### config.mk
export PLATFORM = asap7
export DESIGN_NAME = alu_ctrl_flat
export DESIGN_NICKNAME = d
export VERILOG_FILES = /design/src/rtl/alu_ctrl_if.sv /design/src/rtl/alu_ctrl.sv /design/src/flat_wrapper.sv
export SDC_FILE = /design/constraint.sdc
export NUM_CORES = 1
export LEC_CHECK = 0
export BUFFER_PORTS_ARGS = -buffer_cell BUFx2_ASAP7_75t_R
export CAP_MARGIN = 25
export CORE_MARGIN = 1
export CORE_UTILIZATION = 52
export CORNER = TC
export DETAILED_ROUTE_END_ITERATION = 8
export PLACE_DENSITY_LB_ADDON = 0.25
export SYNTH_ARGS = -nofsm -noshare
export SYNTH_HDL_FRONTEND = slang
export SYNTH_SLANG_ARGS = --single-unit
### constraint.sdc
# times in ps, capacitances in fF
create_clock -name clk -period 405 [get_ports clk]
set_clock_uncertainty 20 [all_clocks]
set_input_delay 40.5 -clock clk [delete_from_list [all_inputs] [get_ports clk]]
set_output_delay 40.5 -clock clk [all_outputs]
set_load 2 [all_outputs]
### src/rtl/alu_ctrl_if.sv
// alu_ctrl_if: request/response channel bundle for the ALU sequencing front-end.
// master = instruction issuer / result consumer, slave = alu_ctrl.
interface alu_ctrl_if;
    // request channel
    logic        req_valid;
    logic        req_ready;
    logic [2:0]  req_cls;
    logic [3:0]  req_fn;
    logic [63:0] req_rs1;
    logic [63:0] req_rs2;
    logic [63:0] req_imm;
    // response channel
    logic        rsp_valid;
    logic        rsp_ready;
    logic [63:0] rsp_result;
    logic        rsp_wb_en;
    logic        rsp_taken;
    logic        rsp_illegal;
    logic        rsp_div0;

    modport master (
        output req_valid, req_cls, req_fn, req_rs1, req_rs2, req_imm,
        input  req_ready,
        input  rsp_valid, rsp_result, rsp_wb_en, rsp_taken, rsp_illegal, rsp_div0,
        output rsp_ready
    );

    modport slave (
        input  req_valid, req_cls, req_fn, req_rs1, req_rs2, req_imm,
        output req_ready,
        output rsp_valid, rsp_result, rsp_wb_en, rsp_taken, rsp_illegal, rsp_div0,
        input  rsp_ready
    );
endinterface

### src/rtl/alu_ctrl.sv
// alu_ctrl: sequencing front-end for the 64-bit combinational ALU.
// Accepts a decoded instruction, drives ALU A/B/op (held across the multicycle
// window for mul/div), captures ALUOut/zero_flag, resolves CBZ/CBNZ and returns
// the result on a valid/ready response channel.
// Optional feature: define ALU_CTRL_DIV0_CHK_EN to intercept divide-by-zero
// (op 1111 with B == 0) without driving the ALU.
module alu_ctrl #(
    parameter int unsigned MULDIV_WAIT = 3   // legal range 1..15
) (
    input  logic        clk,
    input  logic        rst_n,
    alu_ctrl_if.slave   bus,
    output logic [63:0] alu_a,
    output logic [63:0] alu_b,
    output logic [3:0]  alu_op,
    input  logic [63:0] alu_result,
    input  logic        alu_zero
);

    typedef enum logic [1:0] {IDLE, EXEC, WAIT, RESP} state_t;
    typedef enum logic [1:0] {BR_NONE, BR_CBZ, BR_CBNZ} br_t;

    // Everything the ALU needs for one instruction, captured on accept.
    typedef struct packed {
        logic [63:0] a;
        logic [63:0] b;
        logic [3:0]  op;
        logic        wb;
        br_t         br;
        logic        muldiv;
    } issue_t;

    typedef struct packed {
        logic [63:0] result;
        logic        wb_en;
        logic        taken;
        logic        illegal;
    } rsp_t;

    localparam logic [3:0] OP_ADD    = 4'b0000;
    localparam logic [3:0] OP_PASS_B = 4'b1010;
    localparam logic [3:0] OP_PASS_A = 4'b1011;
    localparam logic [3:0] OP_MUL    = 4'b1110;
    localparam logic [3:0] OP_DIV    = 4'b1111;

    // A single-cycle hold means mul/div leaves EXEC directly like any other op.
    localparam bit         HAS_WAIT  = (MULDIV_WAIT > 1);
    localparam logic [3:0] WAIT_LAST = 4'(MULDIV_WAIT - 32'd1);

    state_t     state_q, state_d;
    logic       init_q, init_d;
    issue_t     iss_q, iss_d;
    rsp_t       rsp_q, rsp_d;
    logic [3:0] cnt_q, cnt_d;
`ifdef ALU_CTRL_DIV0_CHK_EN
    logic       div0_q, div0_d;
`endif

    issue_t dec;
    logic   dec_legal;
    logic   dec_div0;
    logic   accept;
    rsp_t   rsp_cap;

    // Decode the incoming request into ALU operands, op-code and response attributes.
    always_comb begin
        // NOTE: every variable gets a default before the case so no path can infer a latch.
        dec       = '0;
        dec_legal = 1'b1;
        case (bus.req_cls)
            3'b000: begin dec.op = bus.req_fn; dec.a = bus.req_rs1; dec.b = bus.req_rs2; dec.wb = 1'b1; end
            3'b001: begin dec.op = bus.req_fn; dec.a = bus.req_rs1; dec.b = bus.req_imm; dec.wb = 1'b1; end
            3'b010: begin dec.op = OP_ADD;     dec.a = bus.req_rs1; dec.b = bus.req_imm; end
            3'b011: begin dec.op = OP_PASS_A;  dec.a = bus.req_rs1; dec.br = BR_CBZ;  end
            3'b100: begin dec.op = OP_PASS_A;  dec.a = bus.req_rs1; dec.br = BR_CBNZ; end
            3'b101: begin dec.op = OP_PASS_B;  dec.b = bus.req_imm; dec.wb = 1'b1; end
            default: dec_legal = 1'b0;
        endcase
        // Only R/I classes can carry a mul/div op-code; the others are fixed.
        dec.muldiv = dec_legal && ((dec.op == OP_MUL) || (dec.op == OP_DIV));
`ifdef ALU_CTRL_DIV0_CHK_EN
        dec_div0 = dec_legal && (dec.op == OP_DIV) && (dec.b == '0);
`else
        dec_div0 = 1'b0;
`endif
    end

    // Handshakes: ready only in IDLE, and not until the first clock after reset.
    assign bus.req_ready = init_q && (state_q == IDLE);
    assign accept        = bus.req_valid && bus.req_ready;

    // Response as it would be captured from the ALU on the final EXEC/WAIT edge.
    always_comb begin
        rsp_cap         = '0;
        rsp_cap.result  = alu_result;
        rsp_cap.wb_en   = iss_q.wb;
        rsp_cap.taken   = (iss_q.br == BR_CBZ)  ?  alu_zero :
                          (iss_q.br == BR_CBNZ) ? !alu_zero : 1'b0;
    end

    // Next-state and register-update logic for the sequencing FSM.
    always_comb begin
        state_d = state_q;
        init_d  = 1'b1;
        iss_d   = iss_q;
        rsp_d   = rsp_q;
        cnt_d   = cnt_q;
`ifdef ALU_CTRL_DIV0_CHK_EN
        div0_d  = div0_q;
`endif
        case (state_q)
            IDLE: begin
                if (accept) begin
                    iss_d = dec;
                    cnt_d = '0;
                    if (!dec_legal) begin
                        state_d       = RESP;
                        rsp_d         = '0;
                        rsp_d.illegal = 1'b1;
                    end else if (dec_div0) begin
                        state_d      = RESP;
                        rsp_d        = '0;
                        rsp_d.result = '1;
                        rsp_d.wb_en  = 1'b1;
`ifdef ALU_CTRL_DIV0_CHK_EN
                        div0_d       = 1'b1;
`endif
                    end else begin
                        state_d = EXEC;
                    end
                end
            end
            EXEC: begin
                if (iss_q.muldiv && HAS_WAIT) begin
                    state_d = WAIT;
                    cnt_d   = 4'd1;
                end else begin
                    state_d = RESP;
                    rsp_d   = rsp_cap;
                end
            end
            WAIT: begin
                if (cnt_q >= WAIT_LAST) begin
                    state_d = RESP;
                    rsp_d   = rsp_cap;
                end else begin
                    cnt_d = cnt_q + 4'd1;
                end
            end
            RESP: begin
                if (bus.rsp_ready) begin
                    state_d = IDLE;
                    rsp_d   = '0;
`ifdef ALU_CTRL_DIV0_CHK_EN
                    div0_d  = 1'b0;
`endif
                end
            end
            default: state_d = IDLE;
        endcase
    end

    // State, issue and response registers; async reset aborts any operation in flight.
    always_ff @(posedge clk or negedge rst_n) begin
        if (!rst_n) begin
            state_q <= IDLE;
            init_q  <= 1'b0;
            iss_q   <= '0;
            rsp_q   <= '0;
            cnt_q   <= '0;
        end else begin
            // NOTE: non-blocking so every flop samples the pre-edge value of its peers.
            state_q <= state_d;
            init_q  <= init_d;
            iss_q   <= iss_d;
            rsp_q   <= rsp_d;
            cnt_q   <= cnt_d;
        end
    end

`ifdef ALU_CTRL_DIV0_CHK_EN
    // Divide-by-zero flag register.
    always_ff @(posedge clk or negedge rst_n) begin
        if (!rst_n) div0_q <= 1'b0;
        else        div0_q <= div0_d;
    end
    assign bus.rsp_div0 = div0_q;
`else
    assign bus.rsp_div0 = 1'b0;
`endif

    assign bus.rsp_valid   = (state_q == RESP);
    assign bus.rsp_result  = rsp_q.result;
    assign bus.rsp_wb_en   = rsp_q.wb_en;
    assign bus.rsp_taken   = rsp_q.taken;
    assign bus.rsp_illegal = rsp_q.illegal;

    // ALU inputs carry the held operands only while executing; zero otherwise.
    always_comb begin
        alu_a  = '0;
        alu_b  = '0;
        alu_op = '0;
        if ((state_q == EXEC) || (state_q == WAIT)) begin
            alu_a  = iss_q.a;
            alu_b  = iss_q.b;
            alu_op = iss_q.op;
        end
    end

endmodule

### src/flat_wrapper.sv
// flat-port wrapper written by rule: the top's interface ports become plain ports
module alu_ctrl_flat 
#(
    parameter int unsigned MULDIV_WAIT = 3                       
)
  (clk, rst_n, alu_a, alu_b, alu_op, alu_result, alu_zero, bus_req_valid, bus_req_cls, bus_req_fn, bus_req_rs1, bus_req_rs2, bus_req_imm, bus_req_ready, bus_rsp_valid, bus_rsp_result, bus_rsp_wb_en, bus_rsp_taken, bus_rsp_illegal, bus_rsp_div0, bus_rsp_ready);
  alu_ctrl_if bus_i ();
  input  logic clk;
  input  logic rst_n;
  output logic [63:0] alu_a;
  output logic [63:0] alu_b;
  output logic [3:0] alu_op;
  input  logic [63:0] alu_result;
  input  logic alu_zero;
  input wire logic [$bits(bus_i.req_valid)-1:0] bus_req_valid;
  input wire logic [$bits(bus_i.req_cls)-1:0] bus_req_cls;
  input wire logic [$bits(bus_i.req_fn)-1:0] bus_req_fn;
  input wire logic [$bits(bus_i.req_rs1)-1:0] bus_req_rs1;
  input wire logic [$bits(bus_i.req_rs2)-1:0] bus_req_rs2;
  input wire logic [$bits(bus_i.req_imm)-1:0] bus_req_imm;
  output wire logic [$bits(bus_i.req_ready)-1:0] bus_req_ready;
  output wire logic [$bits(bus_i.rsp_valid)-1:0] bus_rsp_valid;
  output wire logic [$bits(bus_i.rsp_result)-1:0] bus_rsp_result;
  output wire logic [$bits(bus_i.rsp_wb_en)-1:0] bus_rsp_wb_en;
  output wire logic [$bits(bus_i.rsp_taken)-1:0] bus_rsp_taken;
  output wire logic [$bits(bus_i.rsp_illegal)-1:0] bus_rsp_illegal;
  output wire logic [$bits(bus_i.rsp_div0)-1:0] bus_rsp_div0;
  input wire logic [$bits(bus_i.rsp_ready)-1:0] bus_rsp_ready;
  assign bus_i.req_valid = bus_req_valid;
  assign bus_i.req_cls = bus_req_cls;
  assign bus_i.req_fn = bus_req_fn;
  assign bus_i.req_rs1 = bus_req_rs1;
  assign bus_i.req_rs2 = bus_req_rs2;
  assign bus_i.req_imm = bus_req_imm;
  assign bus_req_ready = bus_i.req_ready;
  assign bus_rsp_valid = bus_i.rsp_valid;
  assign bus_rsp_result = bus_i.rsp_result;
  assign bus_rsp_wb_en = bus_i.rsp_wb_en;
  assign bus_rsp_taken = bus_i.rsp_taken;
  assign bus_rsp_illegal = bus_i.rsp_illegal;
  assign bus_rsp_div0 = bus_i.rsp_div0;
  assign bus_i.rsp_ready = bus_rsp_ready;
  alu_ctrl #(.MULDIV_WAIT(MULDIV_WAIT)) u_core (.clk(clk), .rst_n(rst_n), .bus(bus_i), .alu_a(alu_a), .alu_b(alu_b), .alu_op(alu_op), .alu_result(alu_result), .alu_zero(alu_zero));
endmodule
==> qor.yml, run 1 <==
nNetsFinal: 2941
relSlewSlack: 0.366
synth_compound_gate_area_share: 0.236
final_common_cell: "BUFx2"
finalInstanceArea_um2: 287
clk_latency_ps: 98
place_congestion: 0.591
hold_path_depth: 4
finish.utilization: 0.871
startpoint: "u_core.state_q[1]"
r2r_end: "u_core.iss_q[114]"
critPathKind: "flop to output port"
first_iter_violations: 413
rows: 67
numCtsBuffers: 25
core_um2: 329
worstMarginPinSlew_ps: 203
cts_tree: "done"
finalHoldViolations: 1
synthXorXnorAreaFrac: 0.000924
start_util: 0.527
ys_seq_elements: 210
vdd_drop_max_mv: 10.8
pre_cts_slack_ps: 51.5
wirelength_um: 6940
grtUsageTotal: 0.149
clockRootBuffer: "BUFx4"
worst-path-max-fanout: 53
dp_hpwl_um: 3250
dp_cells: 1909
crit_end: "alu_a[33]"
layout_common_cells: "BUFx2 (1,338), INVx1 (211), TIEHIx1 (211), DFFASRHQNx1 (210), NOR2x1 (113)"
setup_violations: 5
max_freq_ghz: 2.43
die_w_um: 20.3
first_pass_iters: 4
die_h_um: 20.3
overflow: 0
synth-main-ff-cell: "DFFASRHQNx1"
syn2layout_area_growth_pct: 65.2
syn_area_um2: 174
vias_per_cell: 6.93
cp.required_ps: 345
outcome: "finished with violations"
die-area_um2: 411
synth-warning-count: 1
clock_sinks: 210
num_antenna_cells: 0
grt_max_degree: 86
yosys.cell_types.count: 32
ant_nets: 0
powerDensity_mw_per_mm2: 15000
place_area_um2: 215
rr_startpoint: "u_core.state_q[1]"
clkTransAtPathRegs_ps: 17
avgSynthCellArea_um2: 0.147
syn-instance-count: 1184
synth_comb_area_leader: "compound AO/OA/AOI/OAI gates"
grt_first_pass_wirelength_um: 7980
critPathLaunchType: "flop"
drc: 0
hold_slack_ps: -17.8
wl_per_cell_um: 2.46
r2r_cells: 8
drive_above_1_share: 0.611
min_period_ps: 411
clk_path_buf_depth: 3
pin_count: 470
worst_setup_path_end_kind: "output port"
numPortBuffers: 468
failed_checks: "hold timing, setup timing"
final.setup.worst_slack_ps: -5.85
cts_max_level: 1
synthAdderAreaFrac: 0
slew_viol_final: 0
rrSetupSlack_ps: 20
p_leak_nw: 216
stdcell_count: 2820
hold_class: "primary input to flop"
fin_crit_sh: 1.01
ys_seq_area_frac: 0.459
synthSimpleGateAreaFrac: 0.194
cp.arrival_ps: 350
drv_cap: 0
vias: 19500
grt_pass1_vias: 15600
async_flop_share: 1.00
state kept, by name, summed over array words and instances, names as in the netlist:
register,count
u_core.bus.rsp_wb_en,1
u_core.init_q,1
u_core.bus.rsp_illegal,1
u_core.bus.rsp_result,64
u_core.bus.rsp_taken,1
u_core.state_q,2
u_core.cnt_q,4
u_core.iss_q,136
worst min path at each step:
stage,endpoint,slack (ps),start
finish,u_core.iss_q[57],-18,bus_req_rs2[49]
global route,u_core.iss_q[57],-22,bus_req_rs2[49]
CTS,u_core.iss_q[51],-41,bus_req_rs2[43]
detailed placement,u_core.bus.rsp_result[0],37,u_core.bus.rsp_result[0]
global placement,u_core.bus.rsp_result[37],36,u_core.bus.rsp_result[37]
floorplan,u_core.bus.rsp_illegal,-0.7,rst_n
report_power, final:
group	total [mW]	switching (mW)	internal, mW
registers	1.26	0.279	0.985
logic	2.54	1.31	1.23
clock network	0.487	0.224	0.263
total	4.29	1.81	2.47
worst max-delay path, stage by stage (launching register included):
cell and delay [ps]:
DFFASRHQNx1 61, BUFx3 24, XNOR2x2 45, BUFx12f 33, NOR2x1 29, BUFx2 30
timing repair:
| item | in CTS | in global routing |
|---|---|---|
| endpoints found under the hold margin | 293 | 143 |
| endpoints found under the setup margin | 132 | 117 |
| hold buffers | 392 | 471 |
| cloned | 0 | 2 |
| setup buffers | 2 | 4 |
| pin swaps | 0 | 2 |
area by class of cell:
class                   instances  area, µm²
inverters                     212       9.29
repair buffers               1364        103
flip-flops and latches        210       79.6
multi-input cells             648       76.3
clock buffers                  40       5.79
well taps                     134       3.91
tie cells                     212       9.27
fillers                      1013       42.4
kinds of logic (layout without fill, tap and decap cells):
kind of cell	count (synthesis)	count (layout)
xor gates and xnor gates	1	1
DFF	210	210
AOI/OAI and AO/OA	289	289
buffers and inverters	324	1616
other	2	212
and+or+nand+nor	358	358
metrics by stage:
| step | setup TNS, ps | power (mW) |
|---|---|---|
| 2_1_floorplan | 0 | 2.69 |
| 3_3_place_gp | 0 | 3.16 |
| 3_5_place_dp | 0 | 3.19 |
| 4_1_cts | -8.80 | 3.82 |
| 5_1_grt | -8.83 | 4.38 |
| 6_report | -20.7 | 4.29 |
metal layers:
layer / part of all wire / vias to the layer above / wire length, µm / track usage
M7: 0.00058 / - / 4 / 0
M6: 0 / 2 / 0 / 0
M5: 0.075 / 4 / 521 / 0.0586
M4: 0.15 / 472 / 1040 / 0.0676
M3: 0.52 / 2378 / 3590 / 0.305
M2: 0.26 / 9977 / 1780 / 0.303
M1: - / 6712 / - / -
cells in the mapped netlist, types with 2 or more instances:
cell,number,area (µm²)
AND2x2,3,0.262
AND2x4,2,0.292
AND3x1,70,6.12
AND5x1,2,0.233
AO21x1,11,0.962
AO22x1,5,0.656
AO22x2,60,8.75
AOI21x1,5,0.583
BUFx2,71,5.18
BUFx3,23,2.01
BUFx4f,4,0.467
BUFx6f,14,2.04
DFFASRHQNx1,210,79.6
INVx1,212,9.27
NAND2x1,66,5.77
NOR2x1,137,12.0
OA211x2,3,0.350
OA21x2,70,7.14
OA31x2,67,14.7
OAI21x1,67,7.81
OR2x2,2,0.175
OR3x1,5,0.437
OR4x1,2,0.204
OR5x1,65,7.58
Note: power is estimated with default switching activity, not from simulation.
==> run 2, diff against run 1 <==
- CELL_PAD_IN_SITES_DETAIL_PLACEMENT: not set -> 1
- CELL_PAD_IN_SITES_GLOBAL_PLACEMENT: not set -> 1
- CORE_UTILIZATION: 52 -> 41
- GPL_TIMING_DRIVEN: not set -> 1
==> run 2 against run 1 <==
  * The flow still finishes with violations (hold timing, setup timing)
  * Critical path depth stayed put
  * Sequential power hardly changed
  * Highest routed layer unchanged
  * Die area is 24% higher
  * Combinational power is 7% higher
  * Largest cell class unchanged
  * Non-clock buffer count is 32 higher
==> qor.yml, run 2 (synthesized netlist as in run 1, its figures left out) <==
max_freq_ghz: 2.32
start_util: 0.418
dp_hpwl_um: 3700
failed_checks: "hold timing, setup timing"
num_antenna_cells: 0
relSlewSlack: 0.546
clk_latency_ps: 103
ant_nets: 0
rsz0062_at_grt: "true"
m3_wirelength_um: 4440
outcome: "finished with violations"
sw_frac_of_total: 0.428
first_pass_iters: 4
setup_violations: 71
numPortBuffers: 468
grt_pass1_vias: 16100
nNetsFinal: 2975
p_sw_mw: 1.94
wirelength_um: 8660
wl_per_cell_um: 3.01
fill_cells: 3628
layout_common_cells: "BUFx2 (1,358), INVx1 (211), TIEHIx1 (211), DFFASRHQNx1 (210), NOR2x1 (125)"
wl_m2_um: 2520
hold_slack_ps: -25.7
syn2layout_area_growth_pct: 67.1
top_register: "u_core.iss_q"
first_iter_violations: 511
final.setup.worst_slack_ps: -26.4
worst_setup_path_end_kind: "output port"
finish.utilization: 0.698
pin_count: 470
hold_path_depth: 4
vdd_drop_max_mv: 6.07
fin_crit_sh: 1.07
path_cells: "BUFx6f > XNOR2x2 > BUFx16f > NOR2x1 > BUFx2"
r2r_end: "u_core.iss_q[65]"
rr_startpoint: "u_core.state_q[1]"
internal_power_mw: 2.59
drv_cap: 0
rrSetupSlack_ps: 29
critPathLaunchType: "flop"
critPathBufInv: 3
hold_class: "primary input to flop"
die_w_um: 22.6
grt_max_degree: 68
grt_first_pass_wirelength_um: 9370
clockRootBuffer: "BUFx4"
r2r_cells: 7
seq_power_share: 0.280
powerDensity_mw_per_mm2: 15600
overflow: 0
cp_top_family: "buffers and inverters"
wl_m4_um: 1170
slew_viol_final: 0
die_h_um: 22.6
combPwrFrac: 0.598
critPathKind: "flop to output port"
cp.arrival_ps: 371
grtUsageTotal: 0.145
clk_path_buf_depth: 3
die-area_um2: 510
drive_above_1_share: 0.612
slowest_stage: "DFFASRHQNx1"
critPathMaxStageDelay_ps: 67
numCtsBuffers: 27
place_area_um2: 216
rows: 75
cp.required_ps: 345
core_um2: 416
worst-path-max-fanout: 34
cts_max_level: 1
p_leak_nw: 221
place_congestion: 0.577
clock_sinks: 210
finalHoldViolations: 20
final_common_cell: "BUFx2"
clockPowerShare: 0.123
worstMarginPinSlew_ps: 145
vias_per_cell: 7.10
clkTransAtPathRegs_ps: 17
largest_reg_flops: 136
min_period_ps: 431
vias: 20400
cts_tree: "done"
worstHoldEndpoint: "u_core.iss_q[55]"
worstHoldStart: "bus_req_rs2[47]"
finalInstanceArea_um2: 290
drc: 0
==> run 2: per-layer routing <==
| metal | global-route usage | part of all wire |
|---|---|---|
| M6 | 0 | 0 |
| M4 | 0.0576 | 0.14 |
| M3 | 0.310 | 0.51 |
| M2 | 0.296 | 0.29 |
| M7 | 0 | 0.00069 |
| M5 | 0.0451 | 0.061 |
==> run 2: area by class of cell <==
type	count	area [µm²]	share of cell area
Timing Repair Buffer	1396	105	0.362
Tie cell	212	9.27	0.0320
Multi-Input combinational cell	648	75.6	0.261
Clock buffer	47	6.84	0.0236
Tap cell	150	4.37	0.0151
Clock inverter	1	0.0729	0.000251
Inverter	212	9.29	0.0320
Sequential cell	210	79.6	0.274
==> run 2: worst max-delay path by stage <==
stage                                  from                         to  cells past startpoint
after floorplan           u_core.state_q[1]  u_core.bus.rsp_result[49]                      7
after global placement    u_core.state_q[0]           u_core.iss_q[11]                      5
after detailed placement  u_core.state_q[0]           u_core.iss_q[18]                      5
after CTS                 u_core.state_q[1]                  alu_b[18]                      5
after global routing      u_core.state_q[1]                  alu_b[58]                      5
final                     u_core.state_q[1]                  alu_b[58]                      5
==> run 2: power groups by stage <==
stage | clock (mW) | combinational, mW | sequential [mW]
after floorplan | 0 | 1.50 | 1.19
after global placement | 0 | 1.99 | 1.23
after detailed placement | 0 | 2.01 | 1.23
after global routing | 0.572 | 2.79 | 1.27
final | 0.557 | 2.71 | 1.27
after CTS | 0.544 | 2.26 | 1.21
==> run 2: timing repair <==
| item | in CTS | in global routing |
|---|---|---|
| gates cloned | 0 | 2 |
| setup buffers | 2 | 7 |
| pin swaps | 0 | 1 |
| endpoints found under the hold margin | 276 | 160 |
| setup endpoints to repair | 132 | 131 |
| hold buffers | 400 | 481 |
==> run 2: worst register-to-register path, stage delays in order, from the launching register on <==
cell and delay (ps):
DFFASRHQNx1 65, BUFx3 27, INVx1 19, OR4x1 82, BUFx3 63, NAND2x1 26
OA31x2 31, BUFx2 18
==> run 2: stage by stage <==
| stage | worst slack [ps] | TNS, ps | power (mW) | instances |
|---|---|---|---|---|
| floorplan | 109 | 0 | 2.69 | 1394 |
| global placement | 65.5 | 0 | 3.22 | 1936 |
| detailed placement | 61.3 | 0 | 3.24 | 1936 |
| CTS | 0.877 | 0 | 4.01 | 2386 |
| global route | -29.7 | -1750 | 4.63 | 2876 |
| finish | -26.4 | -591 | 4.53 | 2876 |
==> run 3, diff against run 2 <==
- SKIP_CTS_REPAIR_TIMING: not set -> 1
==> run 3 against run 2 <==
  * The run still ends with hold timing, setup timing unresolved
  * Global-route usage fell by 3.0 points
  * Cell area fell by 8.9%
  * Maximum frequency rose by 3.5%
  * Via count fell by 17%
  * Worst setup slack improved by 14 ps
  * Register-to-register slack barely moved
  * Sequential power barely moved
  * Worst hold slack got worse by 21 ps
  * Final cell count fell by 16%
  * Sequential share of layout area rose by 2.7 points
  * Die area did not move
  * Combinational power rose by 4%
  * Critical path type unchanged
==> qor.yml, run 3 (synthesized netlist as in run 1, its figures left out) <==
vdd_drop_max_mv: 5.82
first_iter_violations: 367
hold_path_depth: 4
relSlewSlack: 0.513
largest_reg_flops: 136
die_h_um: 22.6
clkTransAtPathRegs_ps: 19
clockPowerShare: 0.119
final.setup.worst_slack_ps: -12.0
fill_cells: 3227
p_leak_nw: 203
grtUsageTotal: 0.115
grt_pass1_vias: 13300
hold_class: "primary input to flop"
numPortBuffers: 468
drv_cap: 0
ant_nets: 0
clk_path_buf_depth: 3
seq_power_share: 0.273
final_common_cell: "BUFx2"
hold_slack_ps: -46.9
finalHoldViolations: 156
layout_common_cells: "BUFx2 (819), INVx1 (211), TIEHIx1 (211), DFFASRHQNx1 (210), NOR2x1 (88)"
fin_setup_tns_ps: -356
outcome: "finished with violations"
syn2layout_area_growth_pct: 52.3
rrSetupSlack_ps: 31
combPwrFrac: 0.608
rr_startpoint: "u_core.state_q[0]"
numCtsBuffers: 27
internal_power_mw: 2.71
die-area_um2: 510
wl_m4_um: 879
num_antenna_cells: 0
clockRootBuffer: "BUFx4"
worst_setup_path_end_kind: "output port"
cts_tree: "done"
setup_violations: 66
r2r_end: "u_core.iss_q[111]"
critPathKind: "flop to output port"
worst-path-max-fanout: 8
dp_hpwl_um: 3700
place_congestion: 0.577
clk_latency_ps: 102
cp.required_ps: 345
pre_cts_slack_ps: 61.3
drive_above_1_share: 0.549
fin_crit_sh: 1.03
overflow: 0
clock_sinks: 210
wl_per_cell_um: 2.83
max_freq_ghz: 2.40
rows: 75
worstMarginPinSlew_ps: 156
sw_frac_of_total: 0.414
powerDensity_mw_per_mm2: 17500
cp.arrival_ps: 356
wl_m2_um: 2130
failed_checks: "hold timing, setup timing"
m3_wirelength_um: 3450
slew_viol_final: 0
vias: 16900
cts_max_level: 1
min_period_ps: 417
drc: 0
grt_first_pass_wirelength_um: 7540
start_util: 0.418
grt_max_degree: 68
die_w_um: 22.6
r2r_cells: 6
wirelength_um: 6850
worstHoldEndpoint: "u_core.bus.rsp_result[44]"
vias_per_cell: 7.00
core_um2: 416
critPathLaunchType: "flop"
top_register: "u_core.iss_q"
nNetsFinal: 2515
pin_count: 470
p_sw_mw: 1.91
worstHoldStart: "alu_result[44]"
first_pass_iters: 4
rsz0062_at_grt: "true"
==> run 3: changes by cell type in the layout (fill, tap and decap cells not counted), moves of 8 or more <==
cell / previous run / this run
BUFx12f: 1 / 9
BUFx2: 1358 / 819
BUFx3: 24 / 49
BUFx6f: 17 / 57
NOR2x1: 125 / 88
NOR2x2: 12 / 49
==> run 3: through the flow <==
| step | power [mW] | util | cell area, µm² | std cells |
|---|---|---|---|---|
| final | 4.62 | 0.636 | 264 | 2416 |
| after global routing | 4.75 | 0.636 | 264 | 2416 |
| after CTS | 3.78 | 0.537 | 223 | 1984 |
| after detailed placement | 3.24 | 0.520 | 216 | 1936 |
| after global placement | 3.22 | 0.520 | 216 | 1936 |
| after floorplan | 2.69 | - | 183 | 1394 |
==> run 3: final cells by class <==
| class | instances | area (µm²) | share of cell area |
|---|---|---|---|
| flip-flops and latches | 210 | 79.6 | 0.301 |
| clock buffers | 47 | 6.84 | 0.0259 |
| repair buffers | 936 | 77.2 | 0.292 |
| well taps | 150 | 4.37 | 0.0165 |
| tie cells | 212 | 9.27 | 0.0351 |
| multi-input cells | 648 | 77.8 | 0.294 |
| clock inverters | 1 | 0.0729 | 0.000276 |
| inverters | 212 | 9.29 | 0.0351 |
==> run 3: worst max-delay path by stage <==
stage          slack, ps  depth (start not counted)               from                         to
3_5_place_dp          61                          5  u_core.state_q[0]           u_core.iss_q[18]
2_1_floorplan        109                          7  u_core.state_q[1]  u_core.bus.rsp_result[49]
5_1_grt              -19                          7  u_core.state_q[1]                  alu_a[60]
6_report             -12                          7  u_core.state_q[1]                  alu_a[60]
3_3_place_gp          66                          5  u_core.state_q[0]           u_core.iss_q[11]
4_1_cts              -34                          5  u_core.state_q[1]                  alu_a[19]
==> run 3: power groups by stage <==
stage | registers [mW] | logic, mW | clock network, mW
floorplan | 1.19 | 1.50 | 0
global placement | 1.23 | 1.99 | 0
detailed placement | 1.23 | 2.01 | 0
CTS | 1.22 | 2.02 | 0.544
global route | 1.28 | 2.91 | 0.571
finish | 1.26 | 2.81 | 0.551
==> run 3: worst max-delay path, cell delays in order (launching register included) <==
cell         delay (ps)
DFFASRHQNx1          69
BUFx6f               26
XNOR2x2              42
BUFx6f               25
BUFx12f              22
BUFx12f              25
NOR2x1               14
BUFx3                22
==> run 3: metal layers <==
layer	track usage	vias to the layer above	share of wire
M3	0.217	1492	0.50
M6	0	0	0
M4	0.0532	342	0.13
M2	0.253	9201	0.31
M7	0	-	0
M1	-	5866	-
M5	0.0474	0	0.057
